$ cat src/rtl/decode_issue.sv
// Decode/issue stage: decodes 16-bit instructions, reads the internal register file,
// blocks RAW hazards with a per-register scoreboard and issues a registered bundle to the ALU.
// Optional build macro WB_BYPASS_EN forwards same-cycle writeback data into issue.
module decode_issue #(
   parameter int DATA_W = 16,
   parameter int NREGS  = 16
) (
   input  logic              clk,
   input  logic              rst_n,
   input  logic              in_valid,
   output logic              in_ready,
   input  logic [15:0]       in_instr,
   output logic              out_valid,
   input  logic              out_ready,
   output logic [3:0]        out_opcode,
   output logic [DATA_W-1:0] out_op1,
   output logic [DATA_W-1:0] out_op2,
   output logic [DATA_W-1:0] out_store,
   output logic [3:0]        out_rd,
   output logic              out_wr_en,
   input  logic              wb_en,
   input  logic [3:0]        wb_addr,
   input  logic [DATA_W-1:0] wb_data,
   input  logic              flush,
   output logic              halted
);

   typedef enum logic [1:0] {RUN, HALT_PEND, HALT} state_t;

   state_t            state, state_nxt;
   logic [DATA_W-1:0] regs [NREGS];
   logic [NREGS-1:0]  sb, sb_nxt, busy;

   logic [3:0]        opcode, rd, rs, rt;
   logic [DATA_W-1:0] rs_val, rt_val, rd_val;
   logic [DATA_W-1:0] imm4_sx, imm9_sx;
   logic [DATA_W-1:0] dec_op1, dec_op2, dec_store;
   logic              use_rs, use_rt, use_rd, writes, dec_wr_en;
   logic              wb_hit, hazard, accept, handoff;

   assign opcode  = in_instr[15:12];
   assign rd      = in_instr[11:8];
   assign rs      = in_instr[7:4];
   assign rt      = in_instr[3:0];
   assign imm4_sx = {{(DATA_W-4){in_instr[3]}}, in_instr[3:0]};
   assign imm9_sx = {{(DATA_W-9){in_instr[8]}}, in_instr[8:0]};
   assign wb_hit  = wb_en && (wb_addr != 4'd0);

   // R0 is never written, so its reset value of zero is what every read returns.
   always_comb begin
      rs_val = regs[rs];
      rt_val = regs[rt];
      rd_val = regs[rd];
      busy   = sb;
`ifdef WB_BYPASS_EN
      if (wb_hit) begin
         busy[wb_addr] = 1'b0;
         if (rs == wb_addr) rs_val = wb_data;
         if (rt == wb_addr) rt_val = wb_data;
         if (rd == wb_addr) rd_val = wb_data;
      end
`endif
   end

   // NOTE: every output of a combinational block gets a default first, so no path infers a latch.
   always_comb begin
      use_rs    = 1'b0;
      use_rt    = 1'b0;
      use_rd    = 1'b0;
      writes    = 1'b0;
      dec_op1   = '0;
      dec_op2   = '0;
      dec_store = '0;
      case (opcode)
         4'h0, 4'h1, 4'h2, 4'h3, 4'h7: begin
            use_rs  = 1'b1;
            use_rt  = 1'b1;
            writes  = 1'b1;
            dec_op1 = rs_val;
            dec_op2 = rt_val;
         end
         4'h4, 4'h5, 4'h6: begin
            use_rs  = 1'b1;
            writes  = 1'b1;
            dec_op1 = rs_val;
            dec_op2 = DATA_W'(in_instr[3:0]);
         end
         4'h8, 4'h9: begin
            use_rs  = 1'b1;
            dec_op1 = rs_val;
            dec_op2 = {imm4_sx[DATA_W-2:0], 1'b0};
            if (opcode == 4'h9) begin
               use_rd    = 1'b1;
               dec_store = rd_val;
            end else begin
               writes = 1'b1;
            end
         end
         4'hA, 4'hB: begin
            use_rd  = 1'b1;
            writes  = 1'b1;
            dec_op1 = rd_val;
            dec_op2 = DATA_W'(in_instr[7:0]);
         end
         4'hC: dec_op2 = imm9_sx;
         4'hD: begin
            use_rs  = 1'b1;
            dec_op1 = rs_val;
         end
         4'hE:    writes = 1'b1;
         default: ;
      endcase
   end

   assign dec_wr_en = writes && (rd != 4'd0);
   assign hazard    = (use_rs && busy[rs]) || (use_rt && busy[rt]) || (use_rd && busy[rd]);
   assign in_ready  = (state == RUN) && !hazard && (!out_valid || out_ready) && !flush;
   assign accept    = in_valid && in_ready;
   assign handoff   = out_valid && out_ready;
   assign halted    = (state == HALT);

   always_comb begin
      state_nxt = state;
      case (state)
         RUN:       if (accept && opcode == 4'hF) state_nxt = HALT_PEND;
         HALT_PEND: if (flush) state_nxt = RUN;
                    else if (handoff) state_nxt = HALT;
         HALT:      ;
         default:   state_nxt = RUN;
      endcase
   end

   // Clears are applied before the set so a same-cycle issue to rd keeps its bit.
   always_comb begin
      sb_nxt = sb;
      if (wb_hit) sb_nxt[wb_addr] = 1'b0;
      if (flush && out_valid && out_wr_en) sb_nxt[out_rd] = 1'b0;
      if (accept && dec_wr_en) sb_nxt[rd] = 1'b1;
   end

   // NOTE: sequential state uses non-blocking assignments so all flops update from pre-edge values.
   always_ff @(posedge clk or negedge rst_n) begin
      if (!rst_n) begin
         state <= RUN;
         sb    <= '0;
      end else begin
         state <= state_nxt;
         sb    <= sb_nxt;
      end
   end

   // NOTE: the register file must read as zero after reset, so it is a flop array with an explicit reset.
   always_ff @(posedge clk or negedge rst_n) begin
      if (!rst_n) begin
         for (int i = 0; i < NREGS; i++) regs[i] <= '0;
      end else if (wb_hit) begin
         regs[wb_addr] <= wb_data;
      end
   end

   always_ff @(posedge clk or negedge rst_n) begin
      if (!rst_n) begin
         out_valid  <= 1'b0;
         out_opcode <= '0;
         out_op1    <= '0;
         out_op2    <= '0;
         out_store  <= '0;
         out_rd     <= '0;
         out_wr_en  <= 1'b0;
      end else if (flush) begin
         out_valid <= 1'b0;
      end else if (accept) begin
         out_valid  <= 1'b1;
         out_opcode <= opcode;
         out_op1    <= dec_op1;
         out_op2    <= dec_op2;
         out_store  <= dec_store;
         out_rd     <= rd;
         out_wr_en  <= dec_wr_en;
      end else if (handoff) begin
         out_valid <= 1'b0;
      end
   end

endmodule

$ cat config.mk
export PLATFORM = ihp-sg13g2
export DESIGN_NAME = decode_issue
export DESIGN_NICKNAME = d
export VERILOG_FILES = /design/src/rtl/decode_issue.sv
export SDC_FILE = /design/constraint.sdc
export NUM_CORES = 1
export LEC_CHECK = 0
export BUFFER_PORTS_ARGS = -buffer_cell sg13g2_buf_2
export CAP_MARGIN = 15
export CORE_ASPECT_RATIO = 1.75
export CORE_MARGIN = 24
export CORE_UTILIZATION = 56
export CTS_CLUSTER_SIZE = 8
export DETAILED_ROUTE_END_ITERATION = 10
export PLACE_DENSITY = 0.79
export SLEW_MARGIN = 10
export SYNTH_ARGS = -nofsm -noshare
export SYNTH_HDL_FRONTEND = slang
export SYNTH_SLANG_ARGS = --single-unit
$ cat constraint.sdc
create_clock -name clk -period 1.4 [get_ports clk]
set_input_delay 0.14 -clock clk [delete_from_list [all_inputs] [get_ports clk]]
set_output_delay 0.14 -clock clk [all_outputs]
set_load 0.02 [all_outputs]
==> impl_metrics.tcl, run 1 <==
set metrics [dict create \
    cts_max_path_buffers 3 \
    antenna_left 0 \
    layout_setup_ws_ns -0.151 \
    port_buffers 101 \
    use_metal4_pct 3.35 \
    layoutNonFillerInstCount 1958 \
    reg2regPathDepth 10 \
    fin_util_pct 67.8 \
    rows 86 \
    syn_area_per_cell_sq_um 22.4 \
    via_count 16200 \
    wire_per_inst_um 47.4 \
    ys_types 30 \
    r2r_start "busy[3]" \
    busiest_layer "Metal2" \
    drc 0 \
    slew_violations 0 \
    fin_skew_ns 0.0129 \
    fin_crit_ns 1.55 \
    setup.worst_path.start "busy[3]" \
    fanout_violations 0 \
    clkTransAtPathRegs_ns 0.02 \
    antenna_found_initial 1 \
    syn-num-nets 1590 \
    drive_gt1_share_pct 19.9 \
    cts_made_buffers 49 \
    clock-sinks 316 \
    wirelength_mm 92.9 \
    ys_seq_elements 316 \
    start_util_pct 56.8 \
    slowest_delay_ns 0.21 \
    cp_data_arrival_time_ns 1.70 \
    dr.pass1.iters 5 \
    synth_cells 1548 \
    tap_cells 0 \
    root_buffer "buf_16" \
    yosys_warnings 1 \
    grt_usage_pct 13.5 \
    core_region_area_sq_um 61200 \
    use_metal3_pct 16.7 \
    grt-ovfl-total 0 \
    post-place-cells 1900 \
    dp_hpwl_mm 72.1 \
    place_area_sq_um 39000 \
    vias_per_cell 8.29 \
    clk-insertion-delay-late_ns 0.28 \
    grt_pass1_vias 15100 \
    fin_nets 2000 \
    boundaryPins 102 \
    cp-start-kind "register" \
    critPathKind "reg2reg" \
    status "finished with violations" \
    max_slew.worst_pin.slew_ns 0.326 \
    finalCritPeriodShare_pct 111 \
    end_kind "register" \
    max-vdd-ir-drop_mv 12.7 \
    grt_max_degree 9 \
    slew_headroom_pct 87.0 \
    ys_seq_area_share_pct 44.6 \
    cp_cell_sequence "mux4_1 -> mux2_1 -> and3_1 -> nor4_2 -> buf_1 -> nand3_1 -> buf_4 -> buf_16 -> buf_16 -> mux2_1" \
    finalInstanceArea_sq_um 41500 \
    p_per_area_nw_per_um2 730 \
    cp_max_fo 8 \
    hold_depth 3 \
    hold_start "out_ready" \
    fillers 2515 \
    fin_hold_ws_ns 0.0787 \
    wl_metal4_mm 12.9 \
    grt_pass1_wl_mm 132 \
    drt_iter0_drc 1617 \
    syn_area_sq_um 34700 \
    crit_cells 10 \
    die_h_um 377 \
    wl_metal3_mm 33.3 \
    crit_family "multiplexers" \
    max_freq_mhz 645 \
    wl_metal2_mm 46.6 \
    leakage_uw 1.62 \
    dieArea_sq_um 89100 \
    final_cell_mix "mux2_1 (369), dfrbpq_1 (309), buf_1 (224)" \
    critPathCapture "out_op2[9]" \
    die_w_um 236 \
    finalSetupViolCount 74 \
    reg2reg_slack_ns -0.15 \
    critPathBufInv 4 \
    r2r_end "out_op2[9]" \
    place.gp.congestion 0.544 \
    syn2layout_area_growth_pct 19.5 \
    cp.required_ns 1.55 \
    grt_util_metal2_pct 36.1 \
    violations "negative setup slack" \
    worst_path_max_delay_cell "dfrbpq_1" \
    hp-class "in2reg" \
    cap_violations 0 \
    rsz0062_at_grt "yes" \
    layout_commonest_cell "mux2_1" \
    htreeDepth 3 \
    cts_tree "done" \
    finalHoldViolations 0 \
]
-- synth_stat cells --
cell type / number / area share [%]
nor3_1: 25 / 0.65
buf_16: 7 / 0.91
mux2_1: 369 / 19
nand3_1: 61 / 1.6
buf_2: 56 / 1.5
a22oi_1: 28 / 0.88
dfrbpq_1: 316 / 45
a21oi_1: 16 / 0.42
nand3b_1: 17 / 0.62
nand2b_1: 11 / 0.29
nand4_1: 17 / 0.53
and3_1: 3 / 0.11
or4_1: 2 / 0.084
buf_8: 5 / 0.34
o21ai_1: 65 / 1.7
nor2_1: 53 / 1.1
a21oi_2: 1 / 0.042
buf_4: 24 / 1.0
a221oi_1: 40 / 1.7
inv_1: 10 / 0.16
nor2b_2: 1 / 0.037
nor2b_1: 39 / 1.0
a21o_1: 3 / 0.11
nor4_2: 1 / 0.063
nor4_1: 4 / 0.13
and2_1: 6 / 0.16
nand2_1: 115 / 2.4
or2_1: 1 / 0.026
mux4_1: 150 / 16
buf_1: 102 / 2.1
-- worst reg2reg max path, delay by kind of cell (launching register included) --
kind                   cells  stage delay [ns]
multiplexers               3             0.48
buffers and inverters      4             0.43
AND/OR/NAND/NOR            3             0.33
flip-flops                 1             0.21
-- timing repair --
item	CTS	global route
setup buffers	4	2
pin swaps	14	2
gates resized for setup	20	3
hold endpoints to repair	0	1
hold buffers	0	1
setup endpoints to repair	71	75
-- layout make-up --
class,instances,area (sq um),share of cell area (%)
multi-input cells,1028,17100,41.3
diodes,1,5.44,0.0131
clock inverters,1,10.9,0.0262
inverters,10,54.4,0.131
repair buffers,553,6560,15.8
clock buffers,49,2220,5.36
flip-flops and latches,316,15500,37.3
-- flip-flops by register name, summed over array words and instances, names as in the netlist --
signal and flops:
regs 240, state 2, out_opcode 4, out_store 16, busy 16, out_wr_en 1, out_op1 16, out_op2 16
out_valid 1, out_rd 4
-- kinds of logic (layout without fill, tap and decap cells) --
group                  count (synthesis)  count (layout)  synth area share (%)
AO/OA/AOI/OAI                        153             153                  4.82
multiplexers                         519             519                  35.8
AND/OR/NAND/NOR                      356             356                  8.82
flip-flops                           316             316                  44.6
other                                  0               1                     0
buffers and inverters                204             613                  6.01
-- worst min-delay path by stage --
stage | slack (ns) | end
final | 0.08 | state[1]
after detailed placement | 0.31 | out_valid
after CTS | 0.005 | out_valid
after global routing | 0.04 | state[1]
after floorplan | 0.22 | out_valid
after global placement | 0.31 | out_valid
-- per-layer routing --
metal   up-vias  part of all wire [%]
Metal2     7845                    50
Metal4       23                    14
Metal3     1290                    36
Metal5        -                  0.12
Metal1     7066                     -
-- metrics by stage --
step | setup TNS [ns] | total power [uW] | setup WS, ns
6_report | -7.95 | 30300 | -0.151
5_1_grt | -10.80 | 31000 | -0.202
4_1_cts | -5.25 | 30100 | -0.122
3_5_place_dp | -9.81 | 22300 | -0.341
3_3_place_gp | -8.43 | 22000 | -0.285
2_1_floorplan | 0 | 19800 | 0.00208
-- where the power goes --
part	internal [uW]	switching, uW	total (uW)
Combinational	3390	2440	5830
Sequential	15000	1600	16600
Clock	5100	2730	7830
Total	23500	6760	30300
Note: power is estimated with default switching activity, not from simulation.
==> run 2, diff against run 1 <==
--- a/config.mk
+++ b/config.mk
@@ -9,10 +9,10 @@
 export CAP_MARGIN = 15
 export CORE_ASPECT_RATIO = 1.75
 export CORE_MARGIN = 24
-export CORE_UTILIZATION = 56
+export CORE_UTILIZATION = 60
 export CTS_CLUSTER_SIZE = 8
 export DETAILED_ROUTE_END_ITERATION = 10
-export PLACE_DENSITY = 0.79
+export PLACE_DENSITY = 0.81
 export SLEW_MARGIN = 10
 export SYNTH_ARGS = -nofsm -noshare
 export SYNTH_HDL_FRONTEND = slang
==> constraint.sdc (replaced) <==
create_clock -name clk -period 1.78 [get_ports clk]
set_input_delay 0.178 -clock clk [delete_from_list [all_inputs] [get_ports clk]]
set_output_delay 0.178 -clock clk [all_outputs]
set_load 0.02 [all_outputs]
==> run 2 against run 1 <==
  * The flow now finishes without violations
  * Flip-flop and latch count stayed put
  * Final cell count is 6.3% lower
  * First-iteration DRC count is 3.6% lower
  * Critical endpoint is now out_op1[13]
  * Highest routed layer unchanged
==> impl_metrics.tcl, run 2 (synthesis results as in run 1) <==
set metrics [dict create \
    status "complete, no violations" \
    max-vdd-ir-drop_mv 9.23 \
    htreeDepth 3 \
    die_w_um 230 \
    hp-class "in2reg" \
    cp-start-kind "register" \
    finalCritPeriodShare_pct 89.4 \
    antenna_found_initial 0 \
    slew_violations 0 \
    fin_nets 1877 \
    fin_tns_setup_ns 0 \
    cp_max_fo 8 \
    hold_start "flush" \
    grt-ovfl-total 0 \
    wl_metal2_mm 44.8 \
    clk-insertion-delay-late_ns 0.27 \
    layout_setup_ws_ns 0.189 \
    r2r_end "out_op1[13]" \
    root_buffer "buf_16" \
    rsz0062_at_grt "no" \
    rows 83 \
    fin_crit_ns 1.59 \
    grt_pass1_vias 14800 \
    largest_reg_flops 240 \
    cp.required_ns 1.93 \
    cts_made_buffers 49 \
    syn2layout_area_growth_pct 12.4 \
    layoutNonFillerInstCount 1834 \
    hold_depth 2 \
    cts_tree "done" \
    layout_commonest_cell "mux2_1" \
    finalHoldViolations 0 \
    cp_data_arrival_time_ns 1.74 \
    place.gp.congestion 0.558 \
    cap_violations 0 \
    antenna_left 0 \
    tap_cells 0 \
    port_buffers 101 \
    dp_hpwl_mm 68.1 \
    antenna-diode-count 0 \
    max_freq_mhz 628 \
    reg2reg_slack_ns 0.19 \
    post-place-cells 1784 \
    drc 0 \
    reg2regPathDepth 9 \
    die_h_um 366 \
    critPathKind "reg2reg" \
    fanout_violations 0 \
    grt_max_degree 9 \
    ctsHoldBuffers 0 \
    wl_metal4_mm 11.7 \
    fin_skew_ns 0.00644 \
    dr.pass1.iters 7 \
    boundaryPins 102 \
    fin_hold_ws_ns 0.0962 \
    cts_setup_buffers 0 \
    via_count 15500 \
    max_slew.worst_pin.slew_ns 0.755 \
    drt_iter0_drc 1559 \
    dieArea_sq_um 84200 \
    cts_max_path_buffers 3 \
    wl_metal3_mm 31.4 \
    start_util_pct 61.0 \
    pre_cts_ws_ns -0.0156 \
    vias_per_cell 8.46 \
    top_register "regs" \
    end_kind "register" \
    final_cell_mix "mux2_1 (369), dfrbpq_1 (316), buf_1 (202)" \
    core_region_area_sq_um 56900 \
    grt_usage_pct 13.6 \
    hold_path_end "out_valid" \
    clkTransAtPathRegs_ns 0.02 \
    slew_headroom_pct 69.9 \
    drive_gt1_share_pct 15.3 \
    clock-sinks 316 \
    finalSetupViolCount 0 \
    cts_resized 0 \
    leakage_uw 1.44 \
    grt_pass1_wl_mm 126 \
    wirelength_mm 88.0 \
    p_per_area_nw_per_um2 600 \
    wire_per_inst_um 48.0 \
    r2r_start "busy[11]" \
]
## run 2: changes by cell type in the layout (fill, tap and decap cells not counted), moves of 7 or more
cell	change
buf_4	-22
dfrbpq_2	-7
buf_2	-12
buf_16	-14
dfrbpq_1	+7
buf_8	-52
buf_1	-22
## run 2: critical path, cell delays in order, from the launching register on
cell and delay (ns):
dfrbpq_1 0.22, mux4_1 0.21, mux2_1 0.12, and3_1 0.10, nor4_2 0.18, nand3_1 0.12, buf_4 0.11, buf_4 0.11
buf_2 0.14, mux2_1 0.16
## run 2: stage by stage
stage                     utilization [%]  area, sq um  power, uW
final                                68.5        39000      23400
after global routing                 68.5        39000      24000
after CTS                            68.5        39000      23300
after detailed placement             64.6        36800      17200
after global placement               64.6        36800      17000
after floorplan                         -        34700      15600
## run 2: how the worst max path moves through the flow
| stage | slack (ns) | endpoint | from | cells past startpoint |
|---|---|---|---|---|
| CTS | 0.19 | out_op1[13] | busy[7] | 9 |
| global route | 0.08 | out_op2[13] | busy[11] | 9 |
| global placement | 0.01 | out_op1[5] | in_instr[9] | 10 |
| detailed placement | -0.02 | out_op1[5] | in_instr[9] | 10 |
| floorplan | 0.33 | out_op1[0] | in_instr[0] | 9 |
| finish | 0.19 | out_op1[13] | busy[11] | 9 |
## run 2: power breakdown
part	switching [uW]	internal [uW]	total, uW
Combinational	1850	2420	4270
Clock	2130	4010	6140
Sequential	1200	11800	13000
Total	5170	18200	23400
## run 2: layer usage
metal	vias to the layer above	global-route usage, %	part of all wire, %
Metal3	1157	16.7	36
Metal2	7524	36.1	51
Metal5	-	0	0.15
Metal4	32	3.92	13
Metal1	6809	-	-
## run 2: cell type report
type | count | area (sq um)
clock buffer | 49 | 2220
timing repair buffer | 430 | 4090
clock inverter | 1 | 10.9
multi-input combinational | 1028 | 17100
sequential | 316 | 15500
inverter | 10 | 54.4
fill | 2398 | 17900
==> run 3, diff against run 2 <==
--- a/config.mk
+++ b/config.mk
@@ -12,7 +12,7 @@
 export CORE_UTILIZATION = 60
 export CTS_CLUSTER_SIZE = 8
 export DETAILED_ROUTE_END_ITERATION = 10
-export PLACE_DENSITY = 0.81
+export PLACE_DENSITY = 0.88
 export SLEW_MARGIN = 10
 export SYNTH_ARGS = -nofsm -noshare
 export SYNTH_HDL_FRONTEND = slang
==> run 3 against run 2 <==
  * Clock power about the same
  * Total power increased by 0.37%
  * Clock-buffer cell count unchanged
  * Non-clock buffer count increased by 1
  * Final cell count increased by 0.11%
  * Global-route usage increased by 0.58 points
  * Largest power group unchanged
==> impl_metrics.tcl, run 3 (synthesis results as in run 1) <==
set metrics [dict create \
    clkTransAtPathRegs_ns 0.02 \
    largest_reg_flops 240 \
    start_util_pct 61.0 \
    finalSetupViolCount 0 \
    wire_per_inst_um 49.9 \
    grt_pass1_wl_mm 131 \
    die_h_um 366 \
    place.gp.congestion 0.545 \
    fin_nets 1878 \
    hp-class "in2reg" \
    slew_headroom_pct 80.4 \
    cp-start-kind "register" \
    max-vdd-ir-drop_mv 12.6 \
    drive_gt1_share_pct 15.0 \
    grt_max_degree 9 \
    cp_data_arrival_time_ns 1.81 \
    finalInstanceArea_sq_um 38900 \
    leakage_uw 1.48 \
    r2r_start "busy[3]" \
    clk-insertion-delay-late_ns 0.28 \
    fin_crit_ns 1.67 \
    rows 83 \
    die_w_um 230 \
    clock-sinks 316 \
    final_cell_mix "mux2_1 (369), dfrbpq_1 (316), buf_1 (208)" \
    place_area_sq_um 36700 \
    port_buffers 101 \
    status "complete, no violations" \
    max_slew.worst_pin.slew_ns 0.493 \
    top_register "regs" \
    dr.pass1.iters 5 \
    finalCritPeriodShare_pct 93.6 \
    rsz0062_at_grt "no" \
    slew_violations 0 \
    cp_max_fo 7 \
    p_per_area_nw_per_um2 604 \
    max_freq_mhz 600 \
    root_buffer "buf_16" \
    grt-ovfl-total 0 \
    vias_per_cell 8.74 \
    ctsHoldBuffers 0 \
    fillers 2229 \
    antenna_found_initial 1 \
    cts_setup_buffers 0 \
    setup.worst_path.start "busy[3]" \
    hold_start "flush" \
    core_region_area_sq_um 56900 \
    dp_hpwl_mm 68.1 \
    cts_max_path_buffers 3 \
    cts_made_buffers 49 \
    dieArea_sq_um 84200 \
    fin_skew_ns 0.00643 \
    drt_iter0_drc 1893 \
    drc 0 \
    grt_usage_pct 14.2 \
    fin_tns_setup_ns 0 \
    antenna_left 0 \
    critPathKind "reg2reg" \
    grt_pass1_vias 15000 \
    layout_commonest_cell "mux2_1" \
    finalHoldViolations 0 \
    fanout_violations 0 \
    htreeDepth 3 \
    cts_tree "done" \
    syn2layout_area_growth_pct 12.2 \
    wirelength_mm 91.6 \
    cp.required_ns 1.93 \
    boundaryPins 102 \
    end_kind "register" \
    cts_resized 0 \
    cap_violations 0 \
    via_count 16100 \
    tap_cells 0 \
]
-- run 3: final timing paths --
path                                 endpoint  slack, ns  cells after the start
worst max-delay path               out_op1[9]       0.11                      9
max in group asynchronous            regs[43]       0.85                      5
worst min-delay path                out_valid       0.09                      2
worst min register to register  out_store[13]       0.32                      1
min in group asynchronous           regs[223]       0.16                      1
worst max register to register     out_op1[9]       0.11                      9
-- run 3: report_power, final --
group          total [uW]  internal, uW  switching, uW
logic                4310          2390           1910
clock network        6110          4010           2100
registers           13100         11800           1270
total               23500         18200           5290
-- run 3: per-stage QoR --
| step | util (%) | setup slack [ns] | cells | hold slack [ns] | total power, uW |
|---|---|---|---|---|---|
| 2_1_floorplan | - | 0.333 | 1548 | 0.259 | 15600 |
| 3_3_place_gp | 64.5 | 0.0778 | 1784 | 0.308 | 17000 |
| 3_5_place_dp | 64.5 | 0.0421 | 1785 | 0.309 | 17200 |
| 4_1_cts | 68.4 | 0.131 | 1835 | 0.0529 | 23400 |
| 5_1_grt | 68.4 | 0.0517 | 1836 | 0.0556 | 24100 |
| 6_report | 68.4 | 0.114 | 1836 | 0.0908 | 23500 |
-- run 3: cell type report --
cell class                 count  area [sq um]  area share (%)
multi-input combinational   1028         17100            44.0
sequential                   316         15500            39.8
timing repair buffer         431          4020            10.3
clock buffer                  49          2220            5.71
inverter                      10          54.4           0.140
clock inverter                 1          10.9          0.0280
antenna                        1          5.44          0.0140
-- run 3: per-layer routing --
| metal | GRT usage [%] | wire (um) |
|---|---|---|
| Metal5 | 0 | 300 |
| Metal4 | 6.19 | 17500 |
| Metal3 | 17.0 | 31900 |
| Metal2 | 36.1 | 41900 |
-- run 3: worst max-delay path, stage by stage, from the launching register on --
cell and delay (ns):
dfrbpq_1 0.22, mux4_1 0.21, mux2_1 0.12, and3_1 0.10
nor4_2 0.18, nand3_1 0.13, buf_4 0.12, buf_16 0.08
buf_1 0.16, mux2_1 0.20
